==> config.mk <==
export PLATFORM = asap7
export DESIGN_NAME = nn_layer_argmax_flat
export DESIGN_NICKNAME = d
export VERILOG_FILES = /design/src/rtl/nn_pkg.sv /design/src/rtl/nn_layer_argmax_if.sv /design/src/rtl/nn_mac_sat.sv /design/src/rtl/nn_layer_argmax.sv /design/src/flat_wrapper.sv
export SDC_FILE = /design/constraint.sdc
export NUM_CORES = 1
export LEC_CHECK = 0
export BUFFER_PORTS_ARGS = -buffer_cell BUFx4_ASAP7_75t_R
export CORE_ASPECT_RATIO = 0.5
export CORE_UTILIZATION = 63
export CORNER = BC
export DETAILED_ROUTE_END_ITERATION = 7
export PLACE_DENSITY = 0.94
export SLEW_MARGIN = 20
export SYNTH_ARGS = -nofsm -noshare
export SYNTH_HDL_FRONTEND = slang
export SYNTH_HIERARCHICAL = 1
export SYNTH_MINIMUM_KEEP_SIZE = 0
export SYNTH_SLANG_ARGS = --single-unit
==> constraint.sdc <==
# times in ps, capacitances in fF
create_clock -name clk -period 1151 [get_ports clk]
set_input_delay 287.75 -clock clk [delete_from_list [all_inputs] [get_ports clk]]
set_output_delay 287.75 -clock clk [all_outputs]
set_load 3 [all_outputs]
==> src/rtl/nn_pkg.sv <==
// Shared types, defaults and saturation helper for the argmax output layer.
// Latency: n/a (declarations only).
// Backpressure: n/a.
package nn_pkg;

    localparam int N_IN_DEF   = 62;
    localparam int N_OUT_DEF  = 10;
    localparam int DATA_W_DEF = 8;
    localparam int ACC_W_DEF  = 24;

    typedef enum logic [2:0] {
        IDLE,
        BIAS,
        MAC,
        LAST,
        CMP,
        DONE
    } state_t;

    // Clamp a wide signed value into the signed range of a w-bit word.
    // The caller truncates the result to w bits; the value always fits.
    function automatic logic signed [63:0] sat(input logic signed [63:0] x, input int w);
        logic signed [63:0] hi;
        logic signed [63:0] lo;
        hi = (64'sd1 <<< (w - 1)) - 64'sd1;
        lo = -hi - 64'sd1;
        if (x > hi)
            sat = hi;
        else if (x < lo)
            sat = lo;
        else
            sat = x;
    endfunction

endpackage

==> src/rtl/nn_layer_argmax_if.sv <==
// Control, memory-port and result bundle of the argmax output layer.
// Latency: n/a (wiring only); memory data returns one cycle after its address.
// Backpressure: none; start is a request that is only honoured while ready is high.
interface nn_layer_argmax_if
    import nn_pkg::*;
#(
    parameter int N_IN   = N_IN_DEF,
    parameter int N_OUT  = N_OUT_DEF,
    parameter int DATA_W = DATA_W_DEF,
    parameter int ACC_W  = ACC_W_DEF
);
    localparam int XW = $clog2(N_IN);
    localparam int WW = $clog2(N_IN * N_OUT);
    localparam int JW = $clog2(N_OUT);

    logic                     start;
    logic                     ready;
    logic                     done;
    logic [XW-1:0]            x_addr;
    logic signed [DATA_W-1:0] x_data;
    logic [WW-1:0]            w_addr;
    logic signed [DATA_W-1:0] w_data;
    logic [JW-1:0]            b_addr;
    logic signed [DATA_W-1:0] b_data;
    logic [JW-1:0]            max_index;
    logic signed [ACC_W-1:0]  max_value;

    modport master (
        output start, x_data, w_data, b_data,
        input  ready, done, x_addr, w_addr, b_addr, max_index, max_value
    );

    modport slave (
        input  start, x_data, w_data, b_data,
        output ready, done, x_addr, w_addr, b_addr, max_index, max_value
    );

endinterface

==> src/rtl/nn_mac_sat.sv <==
// Signed multiply-accumulate with saturation; clear, bias load or product accumulate.
// Latency: 1 cycle (result visible the cycle after the control strobe).
// Backpressure: none; controls are strobes, accumulator holds when all are low.
module nn_mac_sat
    import nn_pkg::*;
#(
    parameter int DATA_W = DATA_W_DEF,
    parameter int ACC_W  = ACC_W_DEF
) (
    input  logic                     clk,
    input  logic                     rst_n,
    input  logic                     clr,
    input  logic                     load,
    input  logic                     acc_en,
    input  logic signed [DATA_W-1:0] a,
    input  logic signed [DATA_W-1:0] b,
    input  logic signed [DATA_W-1:0] bias,
    output logic signed [ACC_W-1:0]  acc
);
    logic signed [ACC_W-1:0]    acc_q;
    logic signed [ACC_W-1:0]    acc_d;
    logic signed [2*DATA_W-1:0] prod;
    logic signed [63:0]         sum;

    // Product and saturated sum; clear beats load beats accumulate.
    always_comb begin
        prod  = (2*DATA_W)'(a) * (2*DATA_W)'(b);
        sum   = 64'(acc_q) + 64'(prod);
        acc_d = acc_q;
        if (clr)
            acc_d = '0;
        else if (load)
            acc_d = ACC_W'(bias);
        else if (acc_en)
            acc_d = ACC_W'(sat(sum, ACC_W));
    end

    // Accumulator register with synchronous clear on reset.
    always_ff @(posedge clk) begin
        if (!rst_n)
            acc_q <= '0;
        else
            acc_q <= acc_d;
    end

    assign acc = acc_q;

endmodule

==> src/rtl/nn_layer_argmax.sv <==
// Time-multiplexed FC output layer with argmax; one shared MAC walks N_OUT neurons.
// Latency: N_OUT*(N_IN+3)+1 cycles from the start-sampling edge to the done pulse.
// Backpressure: none; start is ignored unless ready (IDLE), results hold until next done.
module nn_layer_argmax
    import nn_pkg::*;
#(
    parameter int N_IN    = N_IN_DEF,
    parameter int N_OUT   = N_OUT_DEF,
    parameter int DATA_W  = DATA_W_DEF,
    parameter int ACC_W   = ACC_W_DEF,
    parameter bit RELU_EN = 1'b1
) (
    input  logic           clk,
    input  logic           rst_n,
    nn_layer_argmax_if.slave bus
);
    localparam int XW = $clog2(N_IN);
    localparam int WW = $clog2(N_IN * N_OUT);
    localparam int JW = $clog2(N_OUT);

    localparam logic [XW-1:0]        I_LAST  = XW'(N_IN - 1);
    localparam logic [JW-1:0]        J_LAST  = JW'(N_OUT - 1);
    localparam logic signed [ACC_W-1:0] ACC_MIN = {1'b1, {(ACC_W-1){1'b0}}};

    state_t                  state_q, state_d;
    logic [JW-1:0]           j_q, j_d;
    logic [XW-1:0]           x_addr_q, x_addr_d;
    logic [WW-1:0]           w_addr_q, w_addr_d;
    logic [JW-1:0]           b_addr_q, b_addr_d;
    logic signed [ACC_W-1:0] run_max_q, run_max_d;
    logic [JW-1:0]           run_idx_q, run_idx_d;
    logic [JW-1:0]           max_index_q, max_index_d;
    logic signed [ACC_W-1:0] max_value_q, max_value_d;

    logic                    mac_clr, mac_load, mac_acc;
    logic signed [ACC_W-1:0] acc;
    logic signed [ACC_W-1:0] v;
    logic                    upd;

    nn_mac_sat #(.DATA_W(DATA_W), .ACC_W(ACC_W)) u_mac (
        .clk    (clk),
        .rst_n  (rst_n),
        .clr    (mac_clr),
        .load   (mac_load),
        .acc_en (mac_acc),
        .a      (bus.x_data),
        .b      (bus.w_data),
        .bias   (bus.b_data),
        .acc    (acc)
    );

    // Sequencing, address generation and running argmax. Addresses are set on
    // the edge entering their state so memory data lines up one cycle later.
    // The final result is captured on the edge into DONE so it is valid with done.
    always_comb begin
        state_d     = state_q;
        j_d         = j_q;
        x_addr_d    = x_addr_q;
        w_addr_d    = w_addr_q;
        b_addr_d    = b_addr_q;
        run_max_d   = run_max_q;
        run_idx_d   = run_idx_q;
        max_index_d = max_index_q;
        max_value_d = max_value_q;
        mac_clr     = 1'b0;
        mac_load    = 1'b0;
        mac_acc     = 1'b0;
        v           = (RELU_EN && acc < 0) ? '0 : acc;
        // Strictly greater keeps the lowest index on ties.
        upd         = (j_q == '0) || (v > run_max_q);

        case (state_q)
            IDLE: begin
                if (bus.start) begin
                    state_d   = BIAS;
                    j_d       = '0;
                    run_max_d = ACC_MIN;
                    run_idx_d = '0;
                    b_addr_d  = '0;
                    mac_clr   = 1'b1;
                end
            end
            BIAS: begin
                state_d  = MAC;
                x_addr_d = '0;
                w_addr_d = WW'(int'(j_q) * N_IN);
            end
            MAC: begin
                // Element 0 slot loads the bias; later slots add element i-1.
                if (x_addr_q == '0)
                    mac_load = 1'b1;
                else
                    mac_acc = 1'b1;
                if (x_addr_q == I_LAST) begin
                    state_d = LAST;
                end else begin
                    x_addr_d = x_addr_q + 1'b1;
                    w_addr_d = w_addr_q + 1'b1;
                end
            end
            LAST: begin
                mac_acc = 1'b1;
                state_d = CMP;
            end
            CMP: begin
                if (upd) begin
                    run_max_d = v;
                    run_idx_d = j_q;
                end
                if (j_q == J_LAST) begin
                    state_d     = DONE;
                    max_index_d = upd ? j_q : run_idx_q;
                    max_value_d = upd ? v : run_max_q;
                end else begin
                    state_d  = BIAS;
                    j_d      = j_q + 1'b1;
                    b_addr_d = j_q + 1'b1;
                end
            end
            DONE: begin
                state_d = IDLE;
            end
            default: begin
                state_d = IDLE;
            end
        endcase
    end

    // State and datapath registers, synchronously cleared.
    always_ff @(posedge clk) begin
        if (!rst_n) begin
            state_q     <= IDLE;
            j_q         <= '0;
            x_addr_q    <= '0;
            w_addr_q    <= '0;
            b_addr_q    <= '0;
            run_max_q   <= '0;
            run_idx_q   <= '0;
            max_index_q <= '0;
            max_value_q <= '0;
        end else begin
            state_q     <= state_d;
            j_q         <= j_d;
            x_addr_q    <= x_addr_d;
            w_addr_q    <= w_addr_d;
            b_addr_q    <= b_addr_d;
            run_max_q   <= run_max_d;
            run_idx_q   <= run_idx_d;
            max_index_q <= max_index_d;
            max_value_q <= max_value_d;
        end
    end

    assign bus.ready     = (state_q == IDLE);
    assign bus.done      = (state_q == DONE);
    assign bus.x_addr    = x_addr_q;
    assign bus.w_addr    = w_addr_q;
    assign bus.b_addr    = b_addr_q;
    assign bus.max_index = max_index_q;
    assign bus.max_value = max_value_q;

endmodule

==> src/flat_wrapper.sv <==
// flat-port wrapper written by rule: the top's interface ports become plain ports
module nn_layer_argmax_flat import nn_pkg::*;
#(
    parameter int N_IN    = N_IN_DEF,
    parameter int N_OUT   = N_OUT_DEF,
    parameter int DATA_W  = DATA_W_DEF,
    parameter int ACC_W   = ACC_W_DEF,
    parameter bit RELU_EN = 1'b1
)
  (clk, rst_n, bus_start, bus_x_data, bus_w_data, bus_b_data, bus_ready, bus_done, bus_x_addr, bus_w_addr, bus_b_addr, bus_max_index, bus_max_value);
  nn_layer_argmax_if #(.N_IN(N_IN), .N_OUT(N_OUT), .DATA_W(DATA_W), .ACC_W(ACC_W)) bus_i ();
  input  logic clk;
  input  logic rst_n;
  input wire logic [$bits(bus_i.start)-1:0] bus_start;
  input wire logic [$bits(bus_i.x_data)-1:0] bus_x_data;
  input wire logic [$bits(bus_i.w_data)-1:0] bus_w_data;
  input wire logic [$bits(bus_i.b_data)-1:0] bus_b_data;
  output wire logic [$bits(bus_i.ready)-1:0] bus_ready;
  output wire logic [$bits(bus_i.done)-1:0] bus_done;
  output wire logic [$bits(bus_i.x_addr)-1:0] bus_x_addr;
  output wire logic [$bits(bus_i.w_addr)-1:0] bus_w_addr;
  output wire logic [$bits(bus_i.b_addr)-1:0] bus_b_addr;
  output wire logic [$bits(bus_i.max_index)-1:0] bus_max_index;
  output wire logic [$bits(bus_i.max_value)-1:0] bus_max_value;
  assign bus_i.start = bus_start;
  assign bus_i.x_data = bus_x_data;
  assign bus_i.w_data = bus_w_data;
  assign bus_i.b_data = bus_b_data;
  assign bus_ready = bus_i.ready;
  assign bus_done = bus_i.done;
  assign bus_x_addr = bus_i.x_addr;
  assign bus_w_addr = bus_i.w_addr;
  assign bus_b_addr = bus_i.b_addr;
  assign bus_max_index = bus_i.max_index;
  assign bus_max_value = bus_i.max_value;
  nn_layer_argmax #(.N_IN(N_IN), .N_OUT(N_OUT), .DATA_W(DATA_W), .ACC_W(ACC_W), .RELU_EN(RELU_EN)) u_core (.clk(clk), .rst_n(rst_n), .bus(bus_i));
endmodule
==> metrics.txt, run 1 <==
sum of M3 wire segment lengths after detailed routing 1.802 mm; final worst clock skew 3.974 ps; number of global-route vias before repair 12,004; endpoint class of the critical path flip-flop; Warnings, synthesis 34; max-cap viol count 0; run status finished clean; sinks on the clock net 102; HP Start u_core/bus.max_value[19]$_SDFFE_PN0P_; final instance count without filler cells 1,532; H-tree levels 3; DR WL M4 414 um; Final Total Pwr 0.9793 mW; fraction of layout cells with a size suffix above 1 36.26%; highest ir drop seen on vdd 2095 uV; ports placed on the boundary 77; vertical die dimension 13.67 um; CP Data Arrival Time 991 ps; worst hold path cell count 1; buffer cell driving the clock tree root BUFx8_ASAP7_75t_R; clock-pin slew on the worst setup and hold paths 16 ps; M2 Routed Length 1.175 mm; portion of the post-synthesis area used by sequential elements 17.34%; biggest area contributors in the synthesized netlist DFFHQNx1_ASAP7_75t_R, XNOR2x2_ASAP7_75t_R, FAx1_ASAP7_75t_R; class of the tightest hold or removal check reg2reg; dpl hpwl 2.646 mm; area of the core region 263.9 um2; reg2reg start u_core/u_mac/acc[6]$_SDFFE_PP0P_; maximum fanout along the worst path 44; required time of the critical path 1186 ps; leftover overflow at the end of global routing 0; post-detailed-route count of antenna-violating nets 0; I/O Buffers 75; Global Route Usage Sum 12.07%; post-synthesis cell count 1,449; synthesis-to-layout area growth 2.499%; leading area contributor after synthesis DFFHQNx1_ASAP7_75t_R; cts repair resizes 0; most frequently used flop master after synthesis DFFHQNx1_ASAP7_75t_R; unrepaired setup endpoints after global routing no; mean post-synth cell area 0.1184 um2; Finished Cell Area 175.9 um2; power density normalized to cell area 5569 nW/um2; total routed wirelength 3.467 mm; TritonCTS buffer count 9; CP max stage delay 78 ps; global-route wire length before repair 5.565 mm; worst-case clock buffer depth 2; vias per cell 8.643; Worst slew margin 45.04%; Worst Setup Path Type in2reg; slew of the pin with the lowest slew margin 175.9 ps; Final Hold Fails 0; pin count of the biggest net entering global routing 52; die width 25.34 um; post-layout minimum cycle time 955.9 ps; netlist area before placement 171.6 um2; residual DRC count 0; count of vias placed by the detailed router 13,241; number of design-rule violations left by the first detailed-router iteration 442; reg2reg setup slack 474 ps; setup fix buffers added after clock tree synthesis 0; routability-driven placement congestion ratio 0.6081; share of the synthesized area in the top cell type 17.34%; highest metal used M6; dominant cell by count in the synthesized netlist INVx1_ASAP7_75t_R; Setup Viol. Count Final 0; Slew Limit Fails 0; worst hold path endpoint u_core/bus.max_value[19]$_SDFFE_PN0P_; Max Freq 1046 MHz; overall die area 346.3 um2; starting density of the core 65.01%; cell at the slowest stage of the critical path FAx1_ASAP7_75t_R; top cell types by occurrence after synthesis INVx1_ASAP7_75t_R, DFFHQNx1_ASAP7_75t_R, AND2x2_ASAP7_75t_R; fraction of registers with async set or reset after synthesis 0%; post-synthesis net count 1,535; Final nets 1,529; number of synthesized register bits 102; total leakage power 128.6 nW; final worst-path cycle share 83.05%; number of placement rows 42; number of hold-repair buffers added at the cts stage 0; count of antenna diodes in the layout 0; clock tree from TritonCTS built; list of cells traversed by the critical path BUFx4 -> AND2x2 -> XNOR2x2 -> XNOR2x2 -> FAx1 -> INVx1 -> FAx1 -> INVx1 -> FAx1 -> FAx1 -> FAx1 -> OR4x1 -> OA211x2 -> AO21x1 -> AO21x1 -> NAND2x1 -> OA211x2 -> AO32x1 -> AO32x1 -> AO21x1 -> AND3x1 -> OA31x2 -> AO221x2; worst-case reg-to-reg path depth 20; total negative setup slack 0 ps; clock latency reported for the late side of the worst-skew pair 44 ps; CP Launch Type input port; cell mode on critical path FAx1_ASAP7_75t_R; end of the worst register-to-register path u_core/u_mac/acc[20]$_SDFFE_PP0P_; count of TritonRoute iterations in the first routing pass 7; post-detailed-placement cell area 173.2 um2; routed len/inst 2.263 um; placed instance count 1,516; unique cell type count in the Yosys netlist 56
## metal layers
layer  vias up  GRT usage, %
M7           -       0.06810
M3        1086         26.84
M6           0       0.01779
M1        4865             -
M5           2         2.006
M4         101         2.445
M2        7187         26.72
## cell usage in the layout (no fill, tap or decap), types with 23 or more instances in the layout
cell | synthesis | routed
NOR2x1_ASAP7_75t_R | 41 | 41
XOR2x2_ASAP7_75t_R | 33 | 33
AND4x1_ASAP7_75t_R | 25 | 25
OA211x2_ASAP7_75t_R | 53 | 53
AO221x1_ASAP7_75t_R | 23 | 23
BUFx4_ASAP7_75t_R | 1 | 75
OR3x1_ASAP7_75t_R | 37 | 37
OAI21x1_ASAP7_75t_R | 38 | 38
INVx1_ASAP7_75t_R | 209 | 209
FAx1_ASAP7_75t_R | 59 | 59
AND3x1_ASAP7_75t_R | 62 | 62
AO21x1_ASAP7_75t_R | 96 | 96
AO32x1_ASAP7_75t_R | 34 | 34
OA21x2_ASAP7_75t_R | 75 | 75
DFFHQNx1_ASAP7_75t_R | 102 | 102
XNOR2x2_ASAP7_75t_R | 84 | 84
AND2x2_ASAP7_75t_R | 100 | 100
NAND2x1_ASAP7_75t_R | 80 | 80
## area by class of cell
cell class	count	area, um2
multi-input cells	1042	123.9
fillers	1155	88.06
flip-flops and latches	102	29.74
inverters	211	9.273
repair buffers	76	7.742
well taps	84	2.449
clock buffers	14	2.435
clock inverters	2	0.2333
tie cells	1	0.04374
## through the flow
| stage | hold slack (ps) | setup slack [ps] | util, % |
|---|---|---|---|
| after floorplan | 40.79 | 192.3 | - |
| after global placement | 42.81 | 167.2 | 65.62 |
| after detailed placement | 42.53 | 154.8 | 65.62 |
| after CTS | 43.33 | 203.5 | 66.63 |
| after global routing | 45.02 | 180.1 | 66.63 |
| final | 43.74 | 195.1 | 66.63 |
## power breakdown
group | switching (mW) | internal [mW] | total (mW)
clock | 0.0496 | 0.0560 | 0.106
sequential | 0.00745 | 0.144 | 0.151
combinational | 0.360 | 0.363 | 0.723
## worst max-delay path: cells and delay by family
family,cells,cell delay [ps]
AOI/OAI and AO/OA,9,231
xor gates and xnor gates,2,49
adders and majority gates,5,246
buffers and inverters,3,54
and+or+nand+nor,4,103
## state kept, by name, indices dropped and copies added (netlist names), 4 cells and up
register,count
u_core/run_max_q,24
u_core/u_mac/acc,24
u_core/bus.max_value,23
u_core/bus.w_addr,10
u_core/bus.x_addr,6
u_core/bus.b_addr,4
u_core/bus.max_index,4
u_core/run_idx_q,4
## worst max path at each step
stage,start,endpoint,slack [ps],cells past startpoint
after floorplan,bus_x_data[7],u_core/u_mac/acc[20]$_SDFFE_PP0P_,192,26
after global placement,bus_x_data[7],u_core/u_mac/acc[15]$_SDFFE_PP0P_,167,23
after detailed placement,bus_x_data[7],u_core/u_mac/acc[15]$_SDFFE_PP0P_,155,23
after CTS,bus_x_data[7],u_core/u_mac/acc[19]$_SDFFE_PP0P_,204,23
after global routing,bus_x_data[7],u_core/u_mac/acc[20]$_SDFFE_PP0P_,180,23
final,bus_x_data[7],u_core/u_mac/acc[20]$_SDFFE_PP0P_,195,23
## kinds of logic after synthesis
kind of cell | synth area share (%)
AO/OA/AOI/OAI | 29.21
AND/OR/NAND/NOR | 22.77
buffers and inverters | 10.40
XOR/XNOR | 11.55
flip-flops | 17.34
adder cells (fa/ha/maj) | 8.702
other | 0.02549
Note: power is estimated with default switching activity, not from simulation.
==> run 2, diff against run 1 <==
--- a/config.mk
+++ b/config.mk
@@ -7,10 +7,10 @@
 export LEC_CHECK = 0
 export BUFFER_PORTS_ARGS = -buffer_cell BUFx4_ASAP7_75t_R
 export CORE_ASPECT_RATIO = 0.5
-export CORE_UTILIZATION = 63
+export CORE_UTILIZATION = 57
 export CORNER = BC
 export DETAILED_ROUTE_END_ITERATION = 7
-export PLACE_DENSITY = 0.94
+export PLACE_DENSITY = 0.9
 export SLEW_MARGIN = 20
 export SYNTH_ARGS = -nofsm -noshare
 export SYNTH_HDL_FRONTEND = slang
==> constraint.sdc (replaced) <==
# times in ps, capacitances in fF
create_clock -name clk -period 790 [get_ports clk]
set_input_delay 197.5 -clock clk [delete_from_list [all_inputs] [get_ports clk]]
set_output_delay 197.5 -clock clk [all_outputs]
set_load 3 [all_outputs]
==> run 2 against run 1 <==
Compared with the run above: clock skew fell by 0.17 ps; utilization decreased by 4.6 points; combinational power up 59%; final cell count is 6.2% higher; worst hold slack got worse by 0.52 ps; sequential share of layout area shrank 0.79 points; design area is 4.9% higher; clock power grew 37%; total power increased by 55%; flip-flop and latch count unchanged; critical path type unchanged; first-iteration DRC count fell by 7.5%.
==> metrics.txt, run 2 (synthesis gave the netlist of run 1 again) <==
run status finished clean; worst hold path cell count 1; CP Launch Type input port; final worst-path cycle share 98.27%; starting density of the core 57.73%; worst-case reg-to-reg path depth 24; highest ir drop seen on vdd 3442 uV; total negative setup slack 0 ps; core utilization of the finished layout 62.07%; synthesis-to-layout area growth 7.521%; setup fix buffers added after clock tree synthesis 0; residual DRC count 0; Worst Setup Path Type in2reg; number of placement rows 45; sinks on the clock net 102; required time of the critical path 824 ps; endpoint class of the critical path flip-flop; leftover overflow at the end of global routing 0; Worst slew margin 47.06%; total leakage power 135.8 nW; TritonCTS buffer count 9; count of TritonRoute iterations in the first routing pass 4; count of vias placed by the detailed router 13,376; global-route wire length before repair 5.724 mm; dpl hpwl 2.768 mm; count of antenna diodes in the layout 0; Slew Limit Fails 0; vias per cell 8.221; worst slack at placement -38.82 ps; number of global-route vias before repair 12,306; final worst clock skew 3.808 ps; post-detailed-placement cell area 181.2 um2; Global Route Usage Sum 11.15%; number of design-rule violations left by the first detailed-router iteration 409; class of the tightest hold or removal check reg2reg; Final Hold Slack 43.23 ps; Finished Cell Area 184.5 um2; clock tree from TritonCTS built; I/O Buffers 75; number of hold-repair buffers added at the cts stage 0; Max Freq 1288 MHz; vertical die dimension 14.27 um; overall die area 378.6 um2; slew of the pin with the lowest slew margin 169.4 ps; most common cell after layout, fill and taps aside INVx1_ASAP7_75t_R; Final nets 1,618; final instance count without filler cells 1,627; pin count of the biggest net entering global routing 52; area of the core region 297.2 um2; clock-pin slew on the worst setup and hold paths 16 ps; routed len/inst 2.189 um; clock latency reported for the late side of the worst-skew pair 45 ps; total routed wirelength 3.562 mm; max-cap viol count 0; post-layout minimum cycle time 776.3 ps; Final Total Pwr 1.515 mW; ports placed on the boundary 77; Setup Viol. Count Final 0; H-tree levels 3; cts repair resizes 0; CP max stage delay 50 ps; setup ws final 13.70 ps; routability-driven placement congestion ratio 0.5919; worst-case clock buffer depth 2; placed instance count 1,608; cell mode on critical path FAx1_ASAP7_75t_R; fraction of layout cells with a size suffix above 1 39.95%; Final Hold Fails 0; CP Data Arrival Time 810 ps; cell at the slowest stage of the critical path FAx1_ASAP7_75t_R; die width 26.54 um; maximum fanout along the worst path 8; most frequent cells in the layout INVx1_ASAP7_75t_R, DFFHQNx1_ASAP7_75t_R, AND2x2_ASAP7_75t_R, AO21x1_ASAP7_75t_R; post-detailed-route count of antenna-violating nets 0; buffer cell driving the clock tree root BUFx8_ASAP7_75t_R; power density normalized to cell area 8214 nW/um2
## run 2: cell type report
type | instances | area (um2)
fill | 1246 | 112.7
sequential | 102 | 29.74
clock buffer | 10 | 1.808
multi-input combinational | 1043 | 124.2
timing repair buffer | 164 | 15.73
inverter | 211 | 9.273
clock inverter | 6 | 1.035
tap | 90 | 2.624
tie | 1 | 0.04374
## run 2: power by group
part	switching [mW]	internal [mW]
Clock	0.0784	0.0666
Sequential	0.0105	0.209
Combinational	0.545	0.605
## run 2: critical path: cells and delay by family
family / cells / cell delay, ps
AO/OA/AOI/OAI: 10 / 213
adder cells (fa/ha/maj): 5 / 186
AND/OR/NAND/NOR: 5 / 93
buffers and inverters: 6 / 89
XOR/XNOR: 1 / 26
## run 2: routing by layer
metal,vias to the layer above,wire length [um],track usage [%],part of all wire [%]
M1,5046,-,-,-
M2,7313,1223,24.95,34
M3,925,1888,24.54,53
M4,90,378,2.037,11
M5,2,71,1.972,2.0
M6,0,0,0,0
M7,-,0,0,0
## run 2: final timing paths
path                                      endpoint  slack, ps                             startpoint
min reg2reg  u_core/bus.max_value[18]$_SDFFE_PN0P_         43  u_core/bus.max_value[18]$_SDFFE_PN0P_
max              u_core/u_mac/acc[20]$_SDFFE_PP0P_         14                          bus_w_data[0]
min          u_core/bus.max_value[18]$_SDFFE_PN0P_         43  u_core/bus.max_value[18]$_SDFFE_PN0P_
max reg2reg      u_core/u_mac/acc[20]$_SDFFE_PP0P_        152       u_core/u_mac/acc[6]$_SDFFE_PP0P_
==> run 3, diff against run 2 <==
--- a/config.mk
+++ b/config.mk
@@ -5,12 +5,13 @@
 export SDC_FILE = /design/constraint.sdc
 export NUM_CORES = 1
 export LEC_CHECK = 0
+export ABC_AREA = 1
 export BUFFER_PORTS_ARGS = -buffer_cell BUFx4_ASAP7_75t_R
 export CORE_ASPECT_RATIO = 0.5
-export CORE_UTILIZATION = 57
+export CORE_UTILIZATION = 68
 export CORNER = BC
 export DETAILED_ROUTE_END_ITERATION = 7
-export PLACE_DENSITY = 0.9
+export PLACE_DENSITY = 0.95
 export SLEW_MARGIN = 20
 export SYNTH_ARGS = -nofsm -noshare
 export SYNTH_HDL_FRONTEND = slang
==> constraint.sdc (replaced) <==
# times in ps, capacitances in fF
create_clock -name clk -period 920 [get_ports clk]
set_input_delay 230 -clock clk [delete_from_list [all_inputs] [get_ports clk]]
set_output_delay 230 -clock clk [all_outputs]
set_load 3 [all_outputs]
==> run 3 against run 2 <==
Compared with the run above: utilization is 9.0 points higher; global-route usage is 1.2 points higher; synthesized cell count is 18% higher; final cell count is 11% higher; non-clock buffer count is 78 lower; clock-buffer cell count is 4 higher; largest cell class unchanged; register-to-register slack better by 160 ps; clock skew is 0.83 ps lower; via count is 3.3% higher.
==> metrics.txt, run 3 <==
die width 26.22 um; final worst clock skew 2.978 ps; total leakage power 135.3 nW; fraction of layout cells with a size suffix above 1 24.21%; Global Route Usage Sum 12.32%; post-detailed-route count of antenna-violating nets 0; global-route wire length before repair 6.052 mm; number of hold-repair buffers added at the cts stage 0; sequential group share of total power 11.0%; netlist area before placement 199.4 um2; maximum fanout along the worst path 18; switching power summed over all nets 1.112 mW; Warnings, synthesis 34; total routed wirelength 3.658 mm; buffer cell driving the clock tree root BUFx8_ASAP7_75t_R; most frequently used flop master after synthesis DFFHQNx1_ASAP7_75t_R; class of the tightest hold or removal check reg2reg; most frequent cells in the layout INVx1_ASAP7_75t_R, AOI21x1_ASAP7_75t_R, NAND2x1_ASAP7_75t_R, NOR2x1_ASAP7_75t_R, OAI21x1_ASAP7_75t_R; synthesis-to-layout area growth 2.274%; endpoint class of the critical path flip-flop; number of synthesized register bits 102; dpl hpwl 2.949 mm; Setup Viol. Count Final 0; Critical path origin bus_w_data[7]; area of the core region 286.8 um2; count of vias placed by the detailed router 13,816; unrepaired setup endpoints after global routing no; vertical die dimension 14.11 um; number of global-route vias before repair 13,064; clock tree from TritonCTS built; biggest area contributors in the synthesized netlist DFFHQNx1_ASAP7_75t_R, AOI21x1_ASAP7_75t_R, OAI21x1_ASAP7_75t_R; core utilization of the finished layout 71.11%; number of design-rule violations left by the first detailed-router iteration 173; run status finished clean; CP Launch Type input port; compound-cell area share of the yosys netlist 29.25%; leading area contributor after synthesis DFFHQNx1_ASAP7_75t_R; worst-case clock buffer depth 2; Worst Setup Path Type in2reg; fraction of registers with async set or reset after synthesis 0%; Final Hold Fails 0; highest ir drop seen on vdd 6023 uV; clock latency reported for the late side of the worst-skew pair 43 ps; Fill cells 1,225; number of placement rows 44; mean post-synth cell area 0.1168 um2; area of combinational cells with multiple inputs 148.1 um2; sinks on the clock net 102; unique cell type count in the Yosys netlist 43; Slew Limit Fails 0; H-tree levels 3; Internal Dissipation 0.8951 mW; cts repair resizes 0; clock-pin slew on the worst setup and hold paths 14 ps; count of TritonRoute iterations in the first routing pass 3; pin count of the biggest net entering global routing 60; max-cap viol count 0; setup fix buffers added after clock tree synthesis 0; overall die area 369.8 um2; routed len/inst 2.025 um; vias per cell 7.650; share of total power consumed by net switching 55.39%; slew of the pin with the lowest slew margin 234.0 ps; post-synthesis cell count 1,707; synthesized-area fraction occupied by adder cells 6.567%; TritonCTS buffer count 9; final worst-path cycle share 88.06%; FF/Latch Area 29.74 um2; post-synthesis net count 1,793; routability-driven placement congestion ratio 0.6370; power density normalized to cell area 9842 nW/um2; count of antenna diodes in the layout 0; XOR/XNOR share of the synthesized area 9.763%; dominant cell by count in the synthesized netlist INVx1_ASAP7_75t_R; portion of the post-synthesis area used by sequential elements 14.92%; Worst slew margin 26.86%; reg2reg start u_core/u_mac/acc[4]$_SDFFE_PP0P_; Final nets 1,800; most common cell after layout, fill and taps aside INVx1_ASAP7_75t_R; Max Freq 1234 MHz; top cell types by occurrence after synthesis INVx1_ASAP7_75t_R, AOI21x1_ASAP7_75t_R, NAND2x1_ASAP7_75t_R; total negative setup slack 0 ps; largest family of logic cells by synthesized area compound AO/OA/AOI/OAI gates; post-layout minimum cycle time 810.2 ps; post-synthesis share of cell area spent on and, or, nand and nor gates 28.70%; starting density of the core 69.52%; clock power share 6.6%; required time of the critical path 947 ps; part of the total power dissipated in combinational logic 82.4%; leftover overflow at the end of global routing 0; CP Data Arrival Time 838 ps; share of the synthesized area in the top cell type 14.92%; residual DRC count 0; ports placed on the boundary 77; I/O Buffers 75; HP Start u_core/bus.w_addr[2]$_SDFFE_PN0P_
==> run 3: metal layers <==
layer / part of all wire, % / GRT usage [%] / wire [um]
M3: 52 / 26.45 / 1890
M2: 35 / 28.33 / 1270
M5: 1.6 / 1.579 / 60
M6: 0 / 0 / 0
M4: 12 / 2.905 / 436
M7: 0 / 0 / 0
==> run 3: power groups by stage <==
stage	Sequential, mW	Combinational (mW)	Clock [mW]
floorplan	0.224	1.62	0
global placement	0.226	1.60	0
detailed placement	0.227	1.64	0
CTS	0.221	1.65	0.133
global route	0.222	1.71	0.137
finish	0.221	1.65	0.133
==> run 3: critical path, stage by stage <==
cell and delay (ps):
BUFx4_ASAP7_75t_R 18, INVx1_ASAP7_75t_R 29, NOR2x1_ASAP7_75t_R 20, FAx1_ASAP7_75t_R 33, INVx1_ASAP7_75t_R 15, FAx1_ASAP7_75t_R 31, INVx1_ASAP7_75t_R 15, FAx1_ASAP7_75t_R 32
INVx1_ASAP7_75t_R 14, FAx1_ASAP7_75t_R 42, FAx1_ASAP7_75t_R 72, FAx1_ASAP7_75t_R 34, INVx1_ASAP7_75t_R 16, AOI21x1_ASAP7_75t_R 13, NOR2x1_ASAP7_75t_R 8, OA21x2_ASAP7_75t_R 21
NAND2x1_ASAP7_75t_R 7, AND2x2_ASAP7_75t_R 17, NOR2x1_ASAP7_75t_R 9, OAI21x1_ASAP7_75t_R 9, NAND2x1_ASAP7_75t_R 13, AOI21x1_ASAP7_75t_R 16, OAI21x1_ASAP7_75t_R 16, NAND2x2_ASAP7_75t_R 9
OAI21x1_ASAP7_75t_R 25, BUFx3_ASAP7_75t_R 37, OAI21x1_ASAP7_75t_R 13, AOI21x1_ASAP7_75t_R 12
==> run 3: cell families after synthesis <==
logic type,count (synthesis)
AND/OR/NAND/NOR,537
AO/OA/AOI/OAI,529
buffers and inverters,350
XOR/XNOR,121
flip-flops,102
adder cells (fa/ha/maj),67
other,1
==> run 3: final timing paths <==
kind / end / slack [ps] / depth (start not counted)
worst max-delay path: u_core/u_mac/acc[9]$_SDFFE_PP0P_ / 110 / 28
worst min-delay path: u_core/bus.w_addr[2]$_SDFFE_PN0P_ / 42 / 1
worst max register to register: u_core/u_mac/acc[9]$_SDFFE_PP0P_ / 307 / 26
worst min register to register: u_core/bus.w_addr[2]$_SDFFE_PN0P_ / 42 / 1
==> run 3: final cells by class <==
| type | instances | area share [%] |
|---|---|---|
| Tie cell | 1 | 0.02145 |
| Tap cell | 88 | 1.258 |
| Sequential cell | 102 | 14.59 |
| Timing Repair Buffer | 86 | 4.383 |
| Inverter | 260 | 5.806 |
| Clock inverter | 1 | 0.03575 |
| Multi-Input combinational cell | 1254 | 72.64 |
| Clock buffer | 14 | 1.273 |
==> run 3: stage by stage <==
step | setup slack (ps) | power (mW) | hold WS (ps) | cell area [um2] | instances
detailed placement | 66.43 | 1.863 | 40.70 | 201.2 | 1791
global placement | 80.63 | 1.824 | 40.63 | 200.7 | 1788
CTS | 111.8 | 1.999 | 41.50 | 203.9 | 1806
finish | 109.8 | 2.007 | 41.91 | 203.9 | 1806
floorplan | 111.4 | 1.839 | 38.88 | 199.4 | 1707
global route | 89.69 | 2.073 | 43.50 | 203.9 | 1806
